## config.mk

```make
export PLATFORM = ihp-sg13g2
export DESIGN_NAME = maxpool_stream
export DESIGN_NICKNAME = d
export VERILOG_FILES = /design/src/rtl/maxpool_pkg.sv /design/src/rtl/maxpool_tree.sv /design/src/rtl/maxpool_stream.sv
export SDC_FILE = /design/constraint.sdc
export NUM_CORES = 1
export LEC_CHECK = 0
export BUFFER_PORTS_ARGS = -buffer_cell sg13g2_buf_2
export CORE_MARGIN = 30
export CORE_UTILIZATION = 55
export CTS_BUF_LIST = sg13g2_buf_4 sg13g2_buf_8
export DETAILED_ROUTE_END_ITERATION = 8
export PLACE_DENSITY = 0.75
export SETUP_SLACK_MARGIN = 0.05
export SYNTH_ARGS = -nofsm -noshare
export SYNTH_HDL_FRONTEND = slang
export SYNTH_SLANG_ARGS = --single-unit
```

## constraint.sdc

```tcl
create_clock -name clk -period 6.55 [get_ports clk]
set_input_delay 0.3275 -clock clk [delete_from_list [all_inputs] [get_ports clk]]
set_output_delay 0.3275 -clock clk [all_outputs]
set_load 0.03 [all_outputs]
```

## src/rtl/maxpool_pkg.sv

```systemverilog
// -----------------------------------------------------------------------------
// maxpool_pkg
// Shared definitions for the streaming max-pool reducer.
//   - count_width / lane_width / idx_width : sizing helpers for counters and
//     index fields, never narrower than one bit.
//   - state_t : output FSM states.
//   - gt      : strict greater-than used everywhere a word is compared, so the
//               tree and the accumulator always agree on ordering.
// No ports (package).
// -----------------------------------------------------------------------------
package maxpool_pkg;

    // Width of a counter able to hold the value max_beats
    function automatic int count_width(input int max_beats);
        return (max_beats > 0) ? $clog2(max_beats + 1) : 1;
    endfunction

    // Width of a lane number within one beat
    function automatic int lane_width(input int lanes);
        return (lanes > 1) ? $clog2(lanes) : 1;
    endfunction

    // Width of a flat element index beat*lanes + lane over a full window
    function automatic int idx_width(input int lanes, input int max_beats);
        return (lanes * max_beats > 1) ? $clog2(lanes * max_beats) : 1;
    endfunction

    typedef enum logic [0:0] {
        ACCUM = 1'b0,
        OUT   = 1'b1
    } state_t;

    // Operands arrive zero-extended to 64 bits (word widths up to 64 are
    // supported). Flipping the sign bit of a two's-complement word maps the
    // signed ordering onto the unsigned one, so a single unsigned compare
    // serves both modes.
    function automatic logic gt(input logic [63:0] a,
                                input logic [63:0] b,
                                input logic        signed_mode,
                                input int          width);
        logic [63:0] flip;
        flip = signed_mode ? (64'd1 << (width - 1)) : 64'd0;
        return (a ^ flip) > (b ^ flip);
    endfunction

endpackage

```

## src/rtl/maxpool_tree.sv

```systemverilog
// -----------------------------------------------------------------------------
// maxpool_tree
// Purely combinational reduction of one beat of LANES words to its maximum,
// built as log2(LANES) levels of pairwise compare/mux. On equal values the
// lower lane wins, so the reported lane is the earliest occurrence of the max.
// With LANES=1 lane 0 is passed straight through.
// Ports:
//   in_data  [LANES*W-1:0]  lane k at bits [k*W +: W]
//   max_val  [W-1:0]        largest word of the beat
//   max_lane [LW-1:0]       lane holding max_val
// -----------------------------------------------------------------------------
module maxpool_tree
    import maxpool_pkg::*;
#(
    parameter int W      = 16,
    parameter int LANES  = 16,
    parameter int SIGNED = 0
) (
    input  logic [LANES*W-1:0]            in_data,
    output logic [W-1:0]                  max_val,
    output logic [lane_width(LANES)-1:0]  max_lane
);

    localparam int LW     = lane_width(LANES);
    localparam int LEVELS = (LANES > 1) ? $clog2(LANES) : 0;

    logic [W-1:0]  node_val  [LANES];
    logic [LW-1:0] node_lane [LANES];

    // Reduce in place: at each level node n takes the winner of nodes 2n and
    // 2n+1 from the previous level. Node n is written only after both of its
    // sources have been read, so a single array is enough. The right (higher
    // lane) input must be strictly greater to win, which keeps ties on the
    // lower lane.
    always_comb begin
        for (int k = 0; k < LANES; k++) begin
            node_val[k]  = in_data[k*W +: W];
            node_lane[k] = LW'(k);
        end
        for (int l = 0; l < LEVELS; l++) begin
            for (int n = 0; n < (LANES >> (l + 1)); n++) begin
                if (gt(64'(node_val[2*n+1]), 64'(node_val[2*n]), SIGNED != 0, W)) begin
                    node_val[n]  = node_val[2*n+1];
                    node_lane[n] = node_lane[2*n+1];
                end else begin
                    node_val[n]  = node_val[2*n];
                    node_lane[n] = node_lane[2*n];
                end
            end
        end
        max_val  = node_val[0];
        max_lane = node_lane[0];
    end

endmodule

```

## src/rtl/maxpool_stream.sv

```systemverilog
// -----------------------------------------------------------------------------
// maxpool_stream
// Streaming max-pool reducer. Each accepted beat of LANES words is reduced by
// maxpool_tree; the beat maxima are folded across a window of cfg_beats beats
// and the window maximum is offered on a valid/ready output one clock after
// the last input handshake. A new window's first beat may be accepted in the
// same cycle the previous result is consumed, so back-to-back windows run with
// no bubble.
// Optional feature macro: MAXPOOL_ARGMAX_EN adds the out_idx port carrying the
// flat index beat*LANES + lane of the (earliest) maximum.
// Ports:
//   clk        clock, rising edge
//   rst_n      asynchronous active-low reset
//   cfg_beats  window length in beats (0 -> 1, >MAX_BEATS -> MAX_BEATS),
//              sampled on the first beat of each window
//   in_valid / in_ready / in_data   input beat handshake and payload
//   out_valid / out_ready           result handshake
//   out_max    window maximum
//   out_idx    argmax index (only with MAXPOOL_ARGMAX_EN)
// -----------------------------------------------------------------------------
module maxpool_stream
    import maxpool_pkg::*;
#(
    parameter int W         = 16,
    parameter int LANES     = 16,
    parameter int MAX_BEATS = 16,
    parameter int SIGNED    = 0
) (
    input  logic                               clk,
    input  logic                               rst_n,
    input  logic [count_width(MAX_BEATS)-1:0]  cfg_beats,
    input  logic                               in_valid,
    output logic                               in_ready,
    input  logic [LANES*W-1:0]                 in_data,
    output logic                               out_valid,
    input  logic                               out_ready,
    output logic [W-1:0]                       out_max
`ifdef MAXPOOL_ARGMAX_EN
    ,
    output logic [idx_width(LANES, MAX_BEATS)-1:0] out_idx
`endif
);

    localparam int CW = count_width(MAX_BEATS);
    localparam int LW = lane_width(LANES);
    localparam int IW = idx_width(LANES, MAX_BEATS);

    state_t         state_q;
    state_t         state_d;
    logic [CW-1:0]  beat_cnt_q;
    logic [CW-1:0]  len_q;
    logic [W-1:0]   acc_max_q;

    logic [W-1:0]   tree_max;
    logic [LW-1:0]  tree_lane;
    logic [CW-1:0]  cfg_len;
    logic [CW-1:0]  eff_len;
    logic           in_fire;
    logic           first_beat;
    logic           last_beat;
    logic           take_tree;

    maxpool_tree #(
        .W      (W),
        .LANES  (LANES),
        .SIGNED (SIGNED)
    ) u_tree (
        .in_data  (in_data),
        .max_val  (tree_max),
        .max_lane (tree_lane)
    );

    // Window length as it would be latched right now: zero means a single
    // beat and anything beyond MAX_BEATS is clamped.
    always_comb begin
        if (cfg_beats == '0) begin
            cfg_len = CW'(1);
        end else if (cfg_beats > CW'(MAX_BEATS)) begin
            cfg_len = CW'(MAX_BEATS);
        end else begin
            cfg_len = cfg_beats;
        end
    end

    // The first beat of a window uses the fresh cfg length (it is also the
    // beat that latches it); later beats use the latched copy so mid-window
    // cfg changes are ignored. The first beat always loads the accumulator,
    // later beats only on a strictly greater value so ties keep the earlier
    // element.
    always_comb begin
        in_fire    = in_valid && in_ready;
        first_beat = (beat_cnt_q == '0);
        eff_len    = first_beat ? cfg_len : len_q;
        last_beat  = in_fire && (beat_cnt_q == eff_len - CW'(1));
        take_tree  = first_beat || gt(64'(tree_max), 64'(acc_max_q), SIGNED != 0, W);
    end

    // FSM state register
    always_ff @(posedge clk or negedge rst_n) begin
        if (!rst_n) begin
            state_q <= ACCUM;
        end else begin
            state_q <= state_d;
        end
    end

    // Next state and handshake outputs. In OUT the input is only accepted
    // together with consumption of the result; if that beat completes a
    // one-beat window we stay in OUT with the new result.
    always_comb begin
        state_d   = state_q;
        in_ready  = 1'b1;
        out_valid = 1'b0;
        case (state_q)
            ACCUM: begin
                if (last_beat) begin
                    state_d = OUT;
                end
            end
            OUT: begin
                out_valid = 1'b1;
                in_ready  = out_ready;
                if (out_ready) begin
                    state_d = last_beat ? OUT : ACCUM;
                end
            end
            default: begin
                state_d = ACCUM;
            end
        endcase
    end

    // Beat counter, latched window length and running maximum. The running
    // maximum doubles as the output register: it only moves on an accepted
    // beat, which in OUT cannot happen before the result is consumed.
    always_ff @(posedge clk or negedge rst_n) begin
        if (!rst_n) begin
            beat_cnt_q <= '0;
            len_q      <= '0;
            acc_max_q  <= '0;
        end else if (in_fire) begin
            beat_cnt_q <= last_beat ? '0 : beat_cnt_q + CW'(1);
            if (first_beat) begin
                len_q <= cfg_len;
            end
            if (take_tree) begin
                acc_max_q <= tree_max;
            end
        end
    end

    assign out_max = acc_max_q;

`ifdef MAXPOOL_ARGMAX_EN
    logic [IW-1:0] cand_idx;
    logic [IW-1:0] acc_idx_q;

    // Flat index of the tree winner within the window
    always_comb begin
        cand_idx = IW'(32'(beat_cnt_q) * LANES + 32'(tree_lane));
    end

    // Argmax follows the same load/replace decision as the running maximum
    always_ff @(posedge clk or negedge rst_n) begin
        if (!rst_n) begin
            acc_idx_q <= '0;
        end else if (in_fire && take_tree) begin
            acc_idx_q <= cand_idx;
        end
    end

    assign out_idx = acc_idx_q;
`else
    logic unused_tree_lane;
    assign unused_tree_lane = ^tree_lane;
`endif

endmodule

```

After elaboration in Yosys (flattened, before gate mapping)

Cells that the tools add are included.

Register bits after elaboration: 27
Input bits: 265
Output and inout bits: 18

$add $sub $neg: 2
Magnitude comparators: 17
Eq/ne operators: 1
Muxes and demuxes: 24
Bitwise gates (word level): 1
Reduce and logical (&&, ||, !) cells: 6

Operator list:

| kind                                             | count |
|---|---|
| > comparator 16 bit                              | 16 |
| two-way mux 16 bit                               | 15 |
| two-way mux 5 bit                                | 4 |
| zero test 5 bit                                  | 2 |
| adder 5 x 1 -> 5 bit, second input constant      | 1 |
| equality test 5 bit                              | 1 |
| > comparator 5 bit, second input constant        | 1 |
| subtractor 5 x 1 -> 5 bit, second input constant | 1 |
| two-way mux 1 bit                                | 4 |
| logical AND 1 bit                                | 2 |
| case mux 1 bit (2 select lines)                  | 1 |
| AND reduction 2 bit                              | 1 |
| logical OR 1 bit                                 | 1 |
| NOT 1 bit                                        | 1 |

Logic depth before layout (Yosys ltp)

Gate-level depths: netlist (run 1).

Word-level depth: 11
Depth in mapped cells: 48

Hierarchy

From an unflattened synthesis (run 1), not the netlist that was laid out.

Cell total of the unflattened synthesis: 2350
Area total of the unflattened synthesis: 26255.6 µm²

By module, submodules not included:

| module         | times used | cells each | area an instance (µm²) |
|---|---|---|---|
| maxpool_tree   | 1          | 2094       | 22571.2 |
| maxpool_stream | 1          | 256        | 3684.4 |

Worst setup path before layout (run 1)

Ideal clock, no wire load.

Path kind: in2reg
From: input port in_data[44]
To: register acc_max_q[10] (netlist: out_max[10])
Setup time: 0.123 ns
Arrival: 5.330 ns
Setup slack: 1.097 ns
Cell stages on the path: 45
Path buffers: 16
Cells stage by stage: buf_4 -> nor2b_1 -> or4_1 -> nor4_2 -> buf_8 -> buf_16 -> buf_16 -> nand2b_1 -> o21ai_1 -> nor4_2 -> xor2_1 -> nand4_1 -> nor4_2 -> buf_8 -> and2_1 -> buf_8 -> buf_16 -> nand2_1 -> [9 not listed] -> buf_2 -> xor2_1 -> or4_1 -> buf_2 -> nor2_1 -> buf_4 -> and2_1 -> buf_8 -> a221oi_1 -> buf_2 -> a21o_1 -> a22oi_1 -> and4_1 -> a221oi_1 -> a221oi_1 -> buf_8 -> buf_16 -> mux2_1

Longest elaborated chain between the ends: 11

RTL lines:

| item                          | RTL line              | RTL |
|---|---|---|
| from (decl)                   | maxpool_stream.sv:34  | `input logic [LANES*W-1:0] in_data,` |
| > comparator 16 bit           | maxpool_pkg.sv:43     | `return (a ^ flip) > (b ^ flip);` |
| two-way mux 16 bit *          | maxpool_tree.sv:42    | `if (gt(64'(node_val[2*n+1]), 64'(node_val[2*n]), SIGNED != 0, W)) begin` |
| > comparator 16 bit           | maxpool_pkg.sv:43     |  |
| two-way mux 16 bit *          | maxpool_tree.sv:42    |  |
| > comparator 16 bit           | maxpool_pkg.sv:43     |  |
| two-way mux 16 bit *          | maxpool_tree.sv:42    |  |
| > comparator 16 bit           | maxpool_pkg.sv:43     |  |
| two-way mux 16 bit *          | maxpool_tree.sv:42    |  |
| > comparator 16 bit           | maxpool_pkg.sv:43     |  |
| logical OR 1 bit              | maxpool_stream.sv:95  | `take_tree = first_beat \|\| gt(64'(tree_max), 64'(acc_max_q), SIGNED != 0, W);` |
| AND reduction 2 bit (no line) | n/a                   |  |
| to (signal assigned)          | maxpool_stream.sv:147 | `acc_max_q <= tree_max;` |
| to (decl)                     | maxpool_stream.sv:52  | `logic [W-1:0] acc_max_q;` |

Mark *: on every way between the ends. The rest lies on a longest branch, timed or not.
A chain may end at the register's enable or synchronous reset.

Worst setup path in the final report (run 1)

From: input port in_data[206]
To: register acc_max_q[5] (netlist: out_max[5])

The elaborated chain is that of the path after synthesis.

==> results.md, run 1 <==
- Status: finished clean
- Yosys warns: 1
- Setup crit start kind: input port
- RR Startpoint: beat_cnt_q[0]
- Syn Inst Count: 2813
- Worst setup endpoint: out_max[5]
- Worst r2r path cells: 10
- Critical path data arrival time: 6.30 ns
- CTS Buf Count: 5
- Clock Skew: 0.002857 ns
- Setup CP Type: in -> reg
- # setup viols final: 0
- DP HPWL: 71010 um
- Final min period: 6.276 ns
- Critical Path Source: in_data[206]
- Initial core utilization: 0.5607
- Synth top area share: 0.08950
- Synth top cells by count: o21ai_1 (231), inv_1 (215), nand2_1 (190)
- Primary FF master, synth: dfrbpq_1
- Die Span X: 298.3 um
- Register area share after synthesis: 0.04237
- # H-tree levels: 2
- Syn Area/Cell: 11.10 sq um
- Maximum vdd drop: 0.007152 V
- Die footprint: 88950 sq um
- Port buffer count: 282
- Area Overhead vs Synth: 1.540%
- First-pass GRT wire length: 124500 um
- NumNets Final: 3277
- Bufs and invs on worst path: 10
- CTS tree: done
- Total number of vias: 20.94k
- CP max FO: 8
- Die Ht: 298.3 um
- Clock Path Buffers: 2
- Layout cell share with drive strength beyond 1: 0.1491
- Clk sinks: 27
- Antenna cells: 0
- Fmax: 0.1593 GHz
- Worst path depth: 39
- Hold-fix buffers at CTS: 0
- Drt initial violations: 1938
- PwrDens: 124.7 nW/um^2
- Max-fanout violation count: 0
- Dpl cells: 2893
- I/O Pins: 283
- Synth Cell Area: 31220 sq um
- Most numerous cell in the Yosys netlist: o21ai_1
- Antenna violations before repair: 0
- Clock Latency Late Sink: 0.14 ns
- Routed WL: 83640 um
- Wirelength per Cell: 27.78 um
- Row cnt: 62
- Post-route DRC: 0
- GRT Resource Usage Total: 0.1127
- Top cells by area, synth: mux2_1 (9.0%), o21ai_1 (6.7%), a221oi_1 (5.3%)
- Vias in the first global route: 19.50k
- Worst path top cell family by delay: simple AND/OR/NAND/NOR gates
- Required @ worst endpoint: 6.58 ns
- Netlist cell types: 41
- Antenna Violating Nets Remaining: 0
- Reg-to-reg critical path endpoint: beat_cnt_q[0]
- FILL cells: 3378
- Grt ovf: 0
- Cell at the slowest stage of the critical path: a221oi_1
- Total Neg Setup Slack: 0 ns
- Largest net degree at the start of global routing: 9
- Root Driver: buf_8
- N_taps: 0
- Reg2Reg Setup Slack: 4.38 ns
- Final Cycle Share: 0.9582
- Leak: 1622 nW
- Pwr Total: 3.953 mW
- Initial DRT Pass Iterations: 6
- Max-cap violation count: 0
- CP peak stage delay: 0.31 ns
- Worst path most repeated cell: buf_2
- Worst slew pin tran: 0.4584 ns
- Clock slew at reported path FFs: 0.03 ns
- Layout Cells excl Fill: 3011
- Final Hold Viols: 0
- Routability cong.: 0.5732
- Post-synth top area cell: mux2_1
- Hold crit path type: reg -> reg
- Vias/cell: 6.954
- Relative slew slack: 0.8172
- Syn Nets: 3078
- Final Max Slew Viols: 0
- Seq cells post-synth: 27
- Core region area: 55680 sq um
- CP Capture Type: register
==> registers in the layout, summed over array words and instances, names as in the netlist <==
register    count
beat_cnt_q      5
len_q           5
out_max        16
state_q         1
==> repair_timing <==
action | 4_1_cts | 5_1_grt
resized for setup | 0 | 50
endpoints found under the setup margin | 0 | 16
setup buffers | 0 | 112
==> layout make-up <==
type | count | area [sq um] | area share
sequential | 27 | 1323 | 0.04172
clock inverter | 1 | 5.443 | 0.0001717
timing repair buffer | 610 | 5242 | 0.1654
multi-input combinational | 2151 | 23830 | 0.7517
inverter | 217 | 1185 | 0.03737
clock buffer | 5 | 117.9 | 0.003720
==> kinds of logic (layout without fill, tap and decap cells) <==
logic type             count (synthesis)  in the layout  share of synthesized area
flip-flops                            27             27                    0.04237
buffers and inverters                635            833                     0.1981
multiplexers                         159            159                    0.09270
XOR/XNOR                             140            140                    0.06509
AND/OR/NAND/NOR                     1235           1235                     0.3902
AO/OA/AOI/OAI                        617            617                     0.2116
==> cells in the final DEF, fill, tap and decap left out, types with 113 or more instances in the layout <==
master | synthesis | final
a21oi_1 | 151 | 148
o21ai_1 | 231 | 231
nand2b_1 | 141 | 141
a221oi_1 | 113 | 113
buf_1 | 156 | 254
nand3_1 | 127 | 127
nor2_1 | 138 | 136
nand2_1 | 190 | 189
buf_2 | 127 | 335
mux2_1 | 154 | 154
inv_1 | 215 | 216
==> metrics by stage <==
stage | hold slack, ns | utilization | setup slack (ns) | area [sq um]
finish | 0.3168 | 0.5693 | 0.2737 | 31700
CTS | 0.3223 | 0.5493 | 0.08532 | 30590
global route | 0.3312 | 0.5693 | -0.03518 | 31700
global placement | 0.3092 | 0.5471 | 0.1156 | 30460
detailed placement | 0.3098 | 0.5471 | -0.04211 | 30460
floorplan | 0.2987 | - | 1.097 | 31220
==> per-layer routing <==
| metal | GRT usage | vias up | wire length [um] | share of wire |
|---|---|---|---|---|
| Metal1 | - | 10180 | - | - |
| Metal2 | 0.2654 | 9632 | 39530 | 0.47 |
| Metal3 | 0.1885 | 1098 | 37770 | 0.45 |
| Metal4 | 0.004581 | 28 | 6141 | 0.073 |
| Metal5 | 0 | - | 194 | 0.0023 |
==> worst min-delay path by stage <==
stage	start	to	slack, ns	cells after the start
global route	len_q[0]	len_q[0]	0.33	1
floorplan	len_q[1]	len_q[1]	0.30	1
finish	len_q[4]	len_q[4]	0.32	1
detailed placement	len_q[1]	len_q[1]	0.31	1
CTS	len_q[4]	len_q[4]	0.32	1
global placement	len_q[3]	len_q[3]	0.31	1
==> worst register-to-register path: cells and delay by family, from the launching register on <==
kind	cells	stage delay [ns]
flops	1	0.22
compound gates	5	0.67
simple gates	5	1.16
==> power by group <==
group | total [mW] | internal [mW] | switching [mW]
logic | 3.44 | 1.56 | 1.88
clock network | 0.0964 | 0.0568 | 0.0383
registers | 0.413 | 0.352 | 0.0605
total | 3.95 | 1.97 | 1.98
(Power assumes the default switching activity.)
==> inputs of run 2 (changes only) <==
--- a/config.mk
+++ b/config.mk
@@ -5,12 +5,12 @@
 export SDC_FILE = /design/constraint.sdc
 export NUM_CORES = 1
 export LEC_CHECK = 0
-export BUFFER_PORTS_ARGS = -buffer_cell sg13g2_buf_2
+export BUFFER_PORTS_ARGS = -buffer_cell sg13g2_buf_1
 export CORE_MARGIN = 30
 export CORE_UTILIZATION = 55
 export CTS_BUF_LIST = sg13g2_buf_4 sg13g2_buf_8
 export DETAILED_ROUTE_END_ITERATION = 8
-export PLACE_DENSITY = 0.75
+export PLACE_DENSITY = 0.83
 export SETUP_SLACK_MARGIN = 0.05
 export SYNTH_ARGS = -nofsm -noshare
 export SYNTH_HDL_FRONTEND = slang
==> results.md, run 2 (synthesis results as in run 1) <==
- Status: finished clean
- Final Max Slew Viols: 0 (unchanged)
- Hold-fix buffers at CTS: 0 (unchanged)
- GRT Resource Usage Total: 0.1147 (+0.002036)
- Hold crit path type: reg -> reg
- Area Overhead vs Synth: 0.6102%
- FILL cells: 3274 (-3.1%)
- Design area: 31410 sq um (-0.92%)
- CP max FO: 8 (unchanged)
- Worst setup margin: 0.1309 ns (-0.1428 ns)
- CTS Buf Count: 5 (unchanged)
- Hold Path Sink: len_q[2]
- PwrDens: 126.4 nW/um^2 (+1.4%)
- Port buffer count: 282 (unchanged)
- Die Ht: 298.3 um (unchanged)
- Area of the multi-input gates: 23860 sq um (+0.13%)
- Sw frac: 0.5062 (+0.004593)
- Most frequent cells in the layout: buf_1 (549), o21ai_1 (231), inv_1 (216)
- # setup viols final: 0 (unchanged)
- FF+latch area: 1323 sq um (unchanged)
- DP HPWL: 72130 um (+1.6%)
- Grt ovf: 0 (unchanged)
- Antenna cells: 0 (unchanged)
- Clock Power Share: 0.024 (about the same)
- Critical path data arrival time: 6.44 ns (+0.14 ns)
- Initial core utilization: 0.5607 (unchanged)
- Drt initial violations: 2111 (+8.9%)
- Layout cell share with drive strength beyond 1: 0.06102 (-0.08810)
- Metal3 WL: 39600 um (+4.8%)
- Worst slew pin tran: 0.5027 ns (+0.04429 ns)
- Final Cycle Share: 0.9800 (+0.02180)
- Pre-CTS WS: -0.1427 ns (-0.1006 ns)
- Min-delay src: len_q[2]
- Highest metal used: Metal5
- Core region area: 55680 sq um (unchanged)
- Maximum vdd drop: 0.004424 V (-38%)
- Psw: 2.010 mW (+1.4%)
- Setup CP Type: in -> reg
- Die Span X: 298.3 um (unchanged)
- Fmax: 0.1558 GHz (-2.2%)
- P_int: 1.959 mW (-0.48%)
- Row cnt: 62 (unchanged)
- Clock slew at reported path FFs: 0.03 ns (about the same)
- Clk sinks: 27 (unchanged)
- Antenna Violating Nets Remaining: 0 (unchanged)
- Min-Delay Path Depth: 1 (unchanged)
- Commonest non-fill, non-tap cell in the layout: buf_1
- Clock Skew: 0.005393 ns (+0.002536 ns)
- Vias/cell: 7.075 (+1.7%)
- Comb power frac: 0.872 (about the same)
- Total number of vias: 21.45k (+2.4%)
- I/O Pins: 283 (unchanged)
- Worst r2r path cells: 10 (unchanged)
- Antenna violations before repair: 0 (unchanged)
- Routed WL: 84700 um (+1.3%)
- Critical Path Source: in_data[78]
- Sequential Power Share: 0.104 (about the same)
- Clock Path Buffers: 2 (unchanged)
- Reg2Reg Setup Slack: 4.26 ns (-0.12 ns)
- Max-fanout violation count: 0 (unchanged)
- Max-cap violation count: 0 (unchanged)
- Cell at the slowest stage of the critical path: nor4_2
- CP Capture Type: register
- Setup crit start kind: input port
- Area of placed instances: 30330 sq um (-0.44%)
- CP peak stage delay: 0.24 ns (-0.07 ns)
- RR Startpoint: beat_cnt_q[0]
- Worst path most repeated cell: buf_2
- Vias in the first global route: 19.77k (+1.4%)
- NumNets Final: 3298 (+0.64%)
- Largest register FFs: 16 (unchanged)
- CTS tree: done
- Wirelength per Cell: 27.93 um (+0.56%)
- # H-tree levels: 2 (unchanged)
- Relative slew slack: 0.7995 (-0.01766)
- Die footprint: 88950 sq um (unchanged)
- First-pass GRT wire length: 126600 um (+1.6%)
- Root Driver: buf_8
- Reg-to-reg critical path endpoint: beat_cnt_q[0]
- Post-route DRC: 0 (unchanged)
- Required @ worst endpoint: 6.57 ns (about the same)
- Leak: 1650 nW (+1.8%)
- Largest net degree at the start of global routing: 9 (unchanged)
- Routability cong.: 0.5945 (+3.7%)
- N_taps: 0 (unchanged)
- Initial DRT Pass Iterations: 7 (+1)
- Clock Latency Late Sink: 0.15 ns (about the same)
- Metal4 wire len: 7615 um (+24%)
- Pwr Total: 3.971 mW (+0.45%)
- Metal2 WL: 37120 um (-6.1%)
- Final min period: 6.419 ns (+0.1428 ns)
- Final Hold Viols: 0 (unchanged)
## run 2: cell types whose count changed in the layout (fill, tap and decap cells not counted), sizes merged
cell	delta
buf	+21
## run 2: per-layer routing
metal / global-route usage / vias up
Metal5: 0.0003456 / -
Metal4: 0.009211 / 47
Metal3: 0.1972 / 1427
Metal2: 0.2585 / 9751
Metal1: - / 10230
## run 2: worst max-delay path by stage
stage | to | slack (ns) | depth (start not counted)
final | out_max[8] | 0.13 | 39
after global routing | out_max[8] | -0.1 | 43
after CTS | out_max[8] | 0.07 | 37
after detailed placement | out_max[8] | -0.14 | 35
after global placement | out_max[2] | 0.12 | 34
after floorplan | out_max[10] | 1.10 | 45
## run 2: critical path: cells and delay by family
kind,cells,cell delay (ns)
buffers and inverters,10,1.23
XOR/XNOR,3,0.43
AND/OR/NAND/NOR,15,2.49
multiplexers,4,0.88
AO/OA/AOI/OAI,7,1.08
## run 2: power groups by stage
stage	Sequential (mW)	Clock [mW]	Combinational [mW]
floorplan	0.424	0	2.89
global placement	0.409	0	3.10
detailed placement	0.414	0	3.22
CTS	0.412	0.0975	3.24
global route	0.422	0.105	3.72
finish	0.412	0.0972	3.46
## run 2: timing repair
item | in CTS | in global routing
setup buffers | 4 | 91
gates cloned | 0 | 0
resized for setup | 1 | 47
pin swaps | 2 | 50
setup endpoints to repair | 12 | 16
## run 2: layout make-up
cell class,count,share of cell area
clock buffer,5,0.003755
inverter,217,0.03772
multi-input combinational,2151,0.7596
sequential,27,0.04211
clock inverter,1,0.0001733
timing repair buffer,631,0.1567
## run 2: per-stage QoR
| stage | util | std cells | hold WS [ns] | setup TNS (ns) |
|---|---|---|---|---|
| CTS | 0.5479 | 2941 | 0.3230 | 0 |
| finish | 0.5641 | 3032 | 0.3201 | 0 |
| floorplan | - | 2813 | 0.2987 | 0 |
| global route | 0.5641 | 3032 | 0.3386 | -1.032 |
| detailed placement | 0.5447 | 2931 | 0.3126 | -1.716 |
| global placement | 0.5447 | 2931 | 0.3105 | 0 |
